$ cat src/rtl/hex_ascii_streamer.sv
// Streams a DATA_WIDTH value as MSB-first hex ASCII chars.
// Optional leading-zero blanking: define HEX_ASCII_LEADING_BLANK_EN.
module hex_ascii_streamer #(
  parameter int DATA_WIDTH = 16,
  parameter int UPPERCASE  = 1
) (
  input  logic                  clk,
  input  logic                  reset,
  input  logic                  in_valid,
  output logic                  in_ready,
  input  logic [DATA_WIDTH-1:0] in_data,
  output logic                  char_valid,
  input  logic                  char_ready,
  output logic [7:0]            char_data,
  output logic                  char_last,
  output logic                  busy
);

  localparam int NUM_DIGITS = DATA_WIDTH / 4;
  localparam int CW =
    (NUM_DIGITS > 1) ? $clog2(NUM_DIGITS) : 1;
  localparam logic [CW-1:0] CNT_LOAD =
    CW'(NUM_DIGITS - 1);

  localparam logic [0:0] IDLE = 1'b0;
  localparam logic [0:0] SEND = 1'b1;

  if (DATA_WIDTH < 4 || DATA_WIDTH > 32 ||
      (DATA_WIDTH % 4) != 0) begin : g_bad_width
    $error("DATA_WIDTH must be 4..32, multiple of 4");
  end

  logic [0:0]            state;
  logic [DATA_WIDTH-1:0] sr;
  logic [CW-1:0]         cnt;
  logic [3:0]            nib;
  logic [7:0]            glyph;
  logic                  sending;
  logic                  blank;
  logic                  in_fire;
  logic                  out_fire;

  assign nib     = sr[DATA_WIDTH-1 -: 4];
  assign sending = (state == SEND) & ~reset;

  assign in_ready   = (state == IDLE) & ~reset;
  assign char_valid = sending;
  assign busy       = sending;
  assign char_last  = sending & (cnt == '0);

  assign in_fire  = in_valid & in_ready;
  assign out_fire = char_valid & char_ready;

  // Nibble to ASCII glyph, case chosen by UPPERCASE
  always_comb begin
    glyph = 8'h30;
    if (nib < 4'd10)
      glyph = 8'h30 + {4'h0, nib};
    else if (UPPERCASE != 0)
      glyph = 8'h37 + {4'h0, nib};
    else
      glyph = 8'h57 + {4'h0, nib};
  end

`ifdef HEX_ASCII_LEADING_BLANK_EN
  logic lead;

  assign blank = lead & (nib == 4'h0) & (cnt != '0);

  // Leading-zero flag: set on load, cleared by first nonzero digit
  always_ff @(posedge clk) begin
    if (reset)
      lead <= 1'b0;
    else if (in_fire)
      lead <= 1'b1;
    else if (out_fire && nib != 4'h0)
      lead <= 1'b0;
  end
`else
  assign blank = 1'b0;
`endif

  assign char_data = reset ? 8'h30 :
                     blank ? 8'h20 : glyph;

  // IDLE/SEND sequencing with shift register and digit counter
  always_ff @(posedge clk) begin
    if (reset) begin
      state <= IDLE;
      sr    <= '0;
      cnt   <= '0;
    end else if (in_fire) begin
      sr    <= in_data;
      cnt   <= CNT_LOAD;
      state <= SEND;
    end else if (out_fire) begin
      if (cnt == '0) begin
        state <= IDLE;
      end else begin
        sr  <= sr << 4;
        cnt <= cnt - CW'(1);
      end
    end
  end

endmodule

$ cat config.mk
export PLATFORM = ihp-sg13g2
export DESIGN_NAME = hex_ascii_streamer
export DESIGN_NICKNAME = d
export VERILOG_FILES = /design/src/rtl/hex_ascii_streamer.sv
export SDC_FILE = /design/constraint.sdc
export NUM_CORES = 1
export LEC_CHECK = 0
export ABC_AREA = 1
export BUFFER_PORTS_ARGS = -buffer_cell sg13g2_buf_2
export CORE_UTILIZATION = 39
export CTS_CLUSTER_DIAMETER = 50
export CTS_CLUSTER_SIZE = 4
export DETAILED_ROUTE_END_ITERATION = 16
export PLACE_DENSITY_LB_ADDON = 0.1
export SLEW_MARGIN = 5
export SYNTH_ARGS = -nofsm -noshare
export SYNTH_HDL_FRONTEND = slang
export SYNTH_SLANG_ARGS = --single-unit
$ cat constraint.sdc
create_clock -name clk -period 1.1 [get_ports clk]
set_input_delay 0.055 -clock clk [delete_from_list [all_inputs] [get_ports clk]]
set_output_delay 0.055 -clock clk [all_outputs]
set_load 0.01 [all_outputs]
==> flow_metrics.tcl, run 1 <==
set metrics [dict create \
    yosys.area_share.simple_pct 37.5 \
    yosysWarnings 1 \
    hold_violations 0 \
    rsz0062_at_grt "false" \
    nets 232 \
    crit_path_frequent_cell "nor2_2" \
    clockBufferDepth 2 \
    nWellTaps 0 \
    grt_use_total_pct 5.09 \
    synth_compound_area_share_pct 6.73 \
    maxCapViolCount 0 \
    post-dp-hpwl_um 3180 \
    synth_area_leaders "dfrbpq_1 (43%), nand2_1 (10%), nor3_1 (8.0%), nor2_2 (5.6%), nand2_2 (4.5%)" \
    grt_max_degree 9 \
    yosysSeqAreaShare_pct 43.2 \
    crit_slowest_cell "dfrbpq_1" \
    period_share_pct 89.2 \
    cts_tree "done" \
    muxShareOfSynthArea_pct 0 \
    slew_headroom_pct 93.4 \
    die_area_um2 12000 \
    tightest_slew_ps 166 \
    grt-ovfl-total 0 \
    dpl_worst_slack_ps 124 \
    synth.distinct_cells 19 \
    wire_per_inst_um 19.1 \
    avgViaCountPerCell 4.91 \
    synth_top_area_share_pct 43.2 \
    synth_comb_area_leader "simple AND/OR/NAND/NOR gates" \
    leakage_nw 174 \
    cts_sinks 19 \
    drv_fanout 0 \
    design.core.area_um2 5310 \
    io_pins 32 \
    period_needed_ps 981 \
    timing.fmax_mhz 1020 \
    first_global_vias 1136 \
    critPathArrivalTime_ps 1050 \
    fin_ws_ps 119 \
    vdd_drop_max_mv 2.36 \
    worstPathMaxFanout 7 \
    holdBufCountCts 0 \
    synth_xor_area_share_pct 0.673 \
    finalSetupViolCount 0 \
    vias 1035 \
    wirelength_um 4030 \
    drt_iter0_markers 55 \
    syn_avg_cell_area_um2 13.7 \
    yosys.area.top_type "dfrbpq_1" \
    diodes 0 \
    cts_made_buffers 5 \
    die_h_um 109 \
    timing.critical_path.buf_inv 2 \
    status "completed" \
    cts-root-buf "buf_4" \
    postRouteAntennaNets 0 \
    maxSlewViolCount 0 \
    clk_latency_ps 190 \
    portBuffers 30 \
    htree_levels 2 \
    skew_ps 1.83 \
    drcViolationCount 0 \
    first_pass_iters 4 \
    crit_chain "nor2_2, nand2_2, inv_4, nor2_2, buf_2, nand2_1, a21oi_1" \
    crit_path_max_incr_delay_ps 210 \
    syn_area_um2 2160 \
    crit_type "flop to flop" \
    layout-drive-gt1-share_pct 28.0 \
    worst_setup_path_end_kind "flop" \
    crit_family "simple AND/OR/NAND/NOR gates" \
    gp_congestion 0.492 \
    clk_pin_slew_ps 40 \
    netlist_instances 157 \
    post-cts-setup-buffer-count 0 \
    cts_resized 0 \
    p_per_area_nw_per_um2 619 \
    grt_first_pass_wirelength_um 6720 \
    setup-tns-final_ps 0 \
    hp-class "input port to flop" \
    area_growth_syn_to_layout_pct 19.2 \
    num_rows 19 \
    critPathRequiredTime_ps 1160 \
    die_w_um 109 \
    cp-start-kind "flop" \
    grt_antenna_before_repair 0 \
    ys_ff_latch 19 \
    start_util_pct 40.6 \
]
report_power, final:
group,switching (mW),internal (mW)
registers,0.0215,1.00
logic,0.136,0.0950
clock network,0.165,0.170
total,0.323,1.27
kinds of logic (layout without fill, tap and decap cells):
group                     Yosys count  after routing
and+or+nand+nor                    94             94
buffers and inverters              25             61
DFF                                19             19
AOI/OAI and AO/OA                  16             16
other                               2             20
xor gates and xnor gates            1              1
tightest hold or removal path, stage by stage:
cell and delay [ps]:
buf_2 60, nand2_1 40, a21oi_1 50
layout by cell type, fill, tap and decap left out, drive strengths merged:
master	instances
buf	45
nand2	40
nor2	24
nor3	19
dfrbpq	19
tiehi	19
inv	16
nand3	10
o21ai	9
a21oi	7
and2	1
xnor2	1
tielo	1
cells in the mapped netlist:
library cell	n
a21oi_1	7
and2_1	1
buf_1	5
buf_16	1
buf_4	3
buf_8	1
dfrbpq_1	19
inv_1	13
inv_4	2
nand2_1	31
nand2_2	9
nand3_1	10
nor2_1	13
nor2_2	11
nor3_1	19
o21ai_1	9
tiehi	1
tielo	1
xnor2_1	1
final cells by class:
| type | instances | area (um2) |
|---|---|---|
| clock buffer | 5 | 72.6 |
| fill | 362 | 2740 |
| sequential | 19 | 931 |
| multi-input combinational | 111 | 969 |
| clock inverter | 1 | 5.44 |
| timing repair buffer | 40 | 354 |
| inverter | 15 | 92.5 |
| tie | 20 | 145 |
path summary, 6_finish.rpt:
kind         cells after the start     to  startpoint  slack (ps)
min                              3  sr[2]  in_data[2]          40
max                              7  sr[0]       state         120
max reg2reg                      7  sr[0]       state         120
min reg2reg                      2  sr[2]       sr[2]         300
layer usage:
layer / wire length, um / GRT usage (%) / vias up
Metal1: - / - / 602
Metal2: 2190 / 12.6 / 427
Metal3: 1820 / 8.32 / 6
Metal4: 16 / 0 / 0
Metal5: 0 / 0 / -
registers in the layout, indices dropped and copies added (netlist names):
| register | cells |
|---|---|
| cnt | 2 |
| sr | 16 |
| state | 1 |
stage by stage:
| stage | hold slack, ps | cell area [um2] | utilization [%] | cells | power [mW] |
|---|---|---|---|---|---|
| 5_1_grt | 34.9 | 2570 | 48.4 | 211 | 1.67 |
| 2_1_floorplan | 169 | 2290 | - | 175 | 1.20 |
| 4_1_cts | 40.9 | 2570 | 48.4 | 211 | 1.61 |
| 3_5_place_dp | 244 | 2490 | 46.9 | 205 | 1.27 |
| 3_3_place_gp | 238 | 2490 | 46.9 | 205 | 1.26 |
| 6_report | 44.7 | 2570 | 48.4 | 211 | 1.59 |
No activity file was read; power rests on OpenSTA's default activity.
==> run 2, diff against run 1 <==
--- a/config.mk
+++ b/config.mk
@@ -8,6 +8,7 @@
 export ABC_AREA = 1
 export BUFFER_PORTS_ARGS = -buffer_cell sg13g2_buf_2
 export CORE_UTILIZATION = 39
+export CTS_BUF_LIST = sg13g2_buf_16
 export CTS_CLUSTER_DIAMETER = 50
 export CTS_CLUSTER_SIZE = 4
 export DETAILED_ROUTE_END_ITERATION = 16
==> run 2 against run 1 <==
Against the previous run: clock skew is 1.4 ps lower; global-route usage is 0.13 points higher; critical path type unchanged; wire length is 2.5% higher; sequential share of layout area is 2.1 points lower; count of clock-buffer cells in the layout stayed put; non-clock buffer count stayed put; highest routed layer unchanged.
==> flow_metrics.tcl, run 2 (synthesis results as in run 1) <==
set metrics [dict create \
    status "completed" \
    post-dp-hpwl_um 3180 \
    largest_register_ffs 16 \
    cts-root-buf "buf_16" \
    period_needed_ps 976 \
    postRouteAntennaNets 0 \
    cts_sinks 19 \
    wire_per_inst_um 19.6 \
    die_w_um 109 \
    worst_setup_path_end_kind "flop" \
    skew_ps 0.442 \
    drcViolationCount 0 \
    clk_pin_slew_ps 20 \
    startpoint "state" \
    finalPower_mw 2.16 \
    tightest_slew_ps 179 \
    hold_violations 0 \
    drt_iter0_markers 66 \
    critPathRequiredTime_ps 1110 \
    start_util_pct 40.6 \
    hold_depth 3 \
    layout-drive-gt1-share_pct 28.0 \
    ff2ff_setup_slack_ps 120 \
    hold_end "sr[0]" \
    rsz0062_at_grt "false" \
    cts_made_buffers 5 \
    maxSlewViolCount 0 \
    fin_ws_ps 124 \
    holdBufCountCts 0 \
    critPathArrivalTime_ps 980 \
    maxCapViolCount 0 \
    period_share_pct 88.7 \
    reg2reg_to "sr[0]" \
    grt-ovfl-total 0 \
    leakage_nw 171 \
    top_regs "sr: 16 flops, cnt: 2 flops, state: 1 flops" \
    diodes 0 \
    p_per_area_nw_per_um2 794 \
    nets 232 \
    clk_latency_ps 130 \
    largest-register "sr" \
    hp-class "input port to flop" \
    cts_resized 0 \
    grt_first_pass_wirelength_um 6830 \
    cts_tree "done" \
    timing.fmax_mhz 1020 \
    vias 1069 \
    area_growth_syn_to_layout_pct 26.3 \
    final_cell_mix "nand2_1 (31), buf_2 (31), nor3_1 (19), dfrbpq_1 (19), tiehi (19)" \
    finalSetupViolCount 0 \
    die_area_um2 12000 \
    grt_antenna_before_repair 0 \
    wirelength_um 4130 \
    first_global_vias 1126 \
    worstPathMaxFanout 7 \
    num_rows 19 \
    first_pass_iters 4 \
    portBuffers 30 \
    cp-start-kind "flop" \
    post-cts-setup-buffer-count 0 \
    gp_congestion 0.492 \
    io_pins 32 \
    drv_fanout 0 \
    r2r_cells 7 \
    die_h_um 109 \
    setup-tns-final_ps 0 \
    r2r-start "state" \
    grt_max_degree 9 \
    slew_headroom_pct 92.8 \
    crit_type "flop to flop" \
    clockBufferDepth 2 \
    vdd_drop_max_mv 6.45 \
    design.core.area_um2 5310 \
    holdCritStartpoint "in_data[0]" \
    grt_use_total_pct 5.22 \
    nWellTaps 0 \
    htree_levels 2 \
    dpl_worst_slack_ps 124 \
    avgViaCountPerCell 5.07 \
]
[run 2: where the power goes]
group,internal [mW],switching [mW]
Sequential,1.01,0.0219
Clock,0.663,0.237
Combinational,0.0950,0.138
Total,1.76,0.396
[run 2: stage by stage]
stage	util [%]	instance area (um2)	hold slack, ps	cells
floorplan	-	2290	169	175
global placement	46.9	2490	238	205
detailed placement	46.9	2490	244	205
CTS	51.3	2720	101	211
global route	51.3	2720	106	211
finish	51.3	2720	105	211
[run 2: routing by layer]
metal	track usage (%)	routed length (um)
Metal2	13.6	2290
Metal3	7.90	1770
Metal4	0.121	64
Metal5	0	0
[run 2: critical path: stages, from the launching register on]
cell and delay (ps):
dfrbpq_1 200, nor2_2 70, nand2_2 80, inv_4 50, nor2_2 150, buf_2 160
nand2_1 70, a21oi_1 70
[run 2: worst max-delay path by stage]
stage                        end  slack, ps  depth (start not counted)
after global placement     sr[7]        110                          6
final                      sr[0]        120                          7
after floorplan           sr[12]        140                          6
after detailed placement   sr[0]        120                          7
after CTS                 sr[10]        110                          6
after global routing       sr[0]         10                          7
[run 2: cell type report]
class                      count  area [um2]
clock inverter                 1        5.44
timing repair buffer          40         354
multi-input combinational    111         969
clock buffer                   5         227
inverter                      15        92.5
tie                           20         145
sequential                    19         931
fill                         348        2590
==> run 3, diff against run 2 <==
--- a/config.mk
+++ b/config.mk
@@ -7,12 +7,14 @@
 export LEC_CHECK = 0
 export ABC_AREA = 1
 export BUFFER_PORTS_ARGS = -buffer_cell sg13g2_buf_2
-export CORE_UTILIZATION = 39
+export CAP_MARGIN = 40
+export CORE_UTILIZATION = 54
 export CTS_BUF_LIST = sg13g2_buf_16
 export CTS_CLUSTER_DIAMETER = 50
 export CTS_CLUSTER_SIZE = 4
 export DETAILED_ROUTE_END_ITERATION = 16
 export PLACE_DENSITY_LB_ADDON = 0.1
+export RECOVER_POWER = 50
 export SLEW_MARGIN = 5
 export SYNTH_ARGS = -nofsm -noshare
 export SYNTH_HDL_FRONTEND = slang
==> run 3 against run 2 <==
Against the previous run: clock power down 1%; critical path depth down 1; worst hold slack better by 0.50 ps; design area down 0.67%; highest routed layer unchanged; flip-flop and latch count unchanged; first-iteration DRC count up 11%; via count down 0.19%.
==> flow_metrics.tcl, run 3 (synthesis results as in run 1) <==
set metrics [dict create \
    grt_first_pass_wirelength_um 6550 \
    grt_use_total_pct 6.36 \
    vias 1067 \
    post-cts-setup-buffer-count 0 \
    fin_cells 212 \
    skew_ps 0.757 \
    holdCritStartpoint "in_data[2]" \
    crit_chain "nor2_2, nand2_2, inv_4, buf_2, nor3_1, nor3_1" \
    grt_max_degree 9 \
    drt_iter0_markers 73 \
    gp_congestion 0.490 \
    cts_made_buffers 5 \
    nWellTaps 0 \
    layout-drive-gt1-share_pct 22.6 \
    cts-root-buf "buf_16" \
    io_pins 32 \
    final_cell_mix "nand2_1 (31), buf_2 (21), buf_1 (20)" \
    post-dp-hpwl_um 3030 \
    htree_levels 2 \
    hold-worst-slack_ps 105 \
    final_common_cell "nand2_1" \
    first_global_vias 1067 \
    worstPathMaxFanout 8 \
    drcViolationCount 0 \
    finalSetupViolCount 0 \
    worst_setup_path_end_kind "flop" \
    diodes 0 \
    startpoint "state" \
    maxCapViolCount 0 \
    wirelength_um 3900 \
    setup-tns-final_ps 0 \
    tightest_slew_ps 162 \
    design.core.area_um2 3800 \
    die_w_um 98.2 \
    timing.fmax_mhz 1000 \
    first_pass_iters 4 \
    avgViaCountPerCell 5.03 \
    nFillCells 210 \
    cts_sinks 19 \
    crit_slowest_cell "dfrbpq_1" \
    period_needed_ps 999 \
    maxSlewViolCount 0 \
    num_rows 16 \
    critPathRequiredTime_ps 1090 \
    slew_headroom_pct 93.6 \
    nets 233 \
    clk_pin_slew_ps 20 \
    leakage_nw 81.4 \
    die_area_um2 9640 \
    grt-ovfl-total 0 \
    postRouteAntennaNets 0 \
    portBuffers 30 \
    wire_per_inst_um 18.4 \
    top_regs "sr: 16 flops, cnt: 2 flops, state: 1 flops" \
    area_growth_syn_to_layout_pct 25.5 \
    crit_path_frequent_cell "nor3_1" \
    hold_violations 0 \
    drv_fanout 0 \
    r2r-start "state" \
    critPathArrivalTime_ps 980 \
    start_util_pct 56.7 \
    finalPower_mw 2.15 \
    rsz0062_at_grt "false" \
    p_per_area_nw_per_um2 793 \
    crit_path_max_incr_delay_ps 190 \
    placed_cells 206 \
    holdBufCountCts 0 \
    die_h_um 98.2 \
    cp-start-kind "flop" \
    largest-register "sr" \
    hp-class "input port to flop" \
    period_share_pct 90.8 \
    largest_register_ffs 16 \
    status "completed" \
    crit_type "flop to flop" \
    vdd_drop_max_mv 10.5 \
    clk_latency_ps 130 \
    grt_antenna_before_repair 0 \
    cts_tree "done" \
    clockBufferDepth 2 \
]
-- run 3: changes by cell type in the layout (fill, tap and decap cells not counted) --
cell | before | now
buf_1 | 8 | 20
buf_4 | 1 | 0
buf_2 | 31 | 21
-- run 3: final timing paths --
kind	end	slack, ps	cells past startpoint
setup / recovery	sr[4]	100	6
hold / removal	sr[2]	110	3
setup reg to reg	sr[4]	100	6
hold reg to reg	sr[3]	300	2
-- run 3: critical path: cells and delay by family, from the launching register on --
| kind | cells | cell delay, ps |
|---|---|---|
| buf+inv | 2 | 220 |
| flops | 1 | 190 |
| simple gates | 4 | 450 |
-- run 3: what timing repair did --
| action | 4_1_cts | 5_1_grt |
|---|---|---|
| setup endpoints to repair | 0 | 4 |
| hold endpoints to repair | 0 | 0 |
| resized for setup | 0 | 1 |
-- run 3: routing by layer --
layer   track usage [%]  vias up  wire [um]
Metal1                -      601          -
Metal2             17.4      442       2190
Metal3             9.09       24       1610
Metal4                0        0         93
Metal5                0        -          0
-- run 3: area by class of cell --
class | instances | area (um2) | area share (%)
flip-flops and latches | 19 | 931 | 34.4
clock buffers | 5 | 227 | 8.38
multi-input cells | 111 | 969 | 35.8
repair buffers | 41 | 336 | 12.4
tie cells | 20 | 145 | 5.37
clock inverters | 1 | 5.44 | 0.201
inverters | 15 | 92.5 | 3.42
-- run 3: per-stage QoR --
stage,setup slack (ps),utilization (%),area [um2]
after global placement,110,65.5,2490
final,101,71.1,2710
after global routing,7.01,71.1,2710
after CTS,42.0,71.6,2720
after floorplan,143,-,2290
after detailed placement,61.7,65.5,2490
-- run 3: power breakdown --
group / total (mW) / internal, mW / switching (mW)
clock network: 0.891 / 0.663 / 0.228
logic: 0.227 / 0.0903 / 0.136
registers: 1.03 / 1.01 / 0.0209
total: 2.15 / 1.76 / 0.385
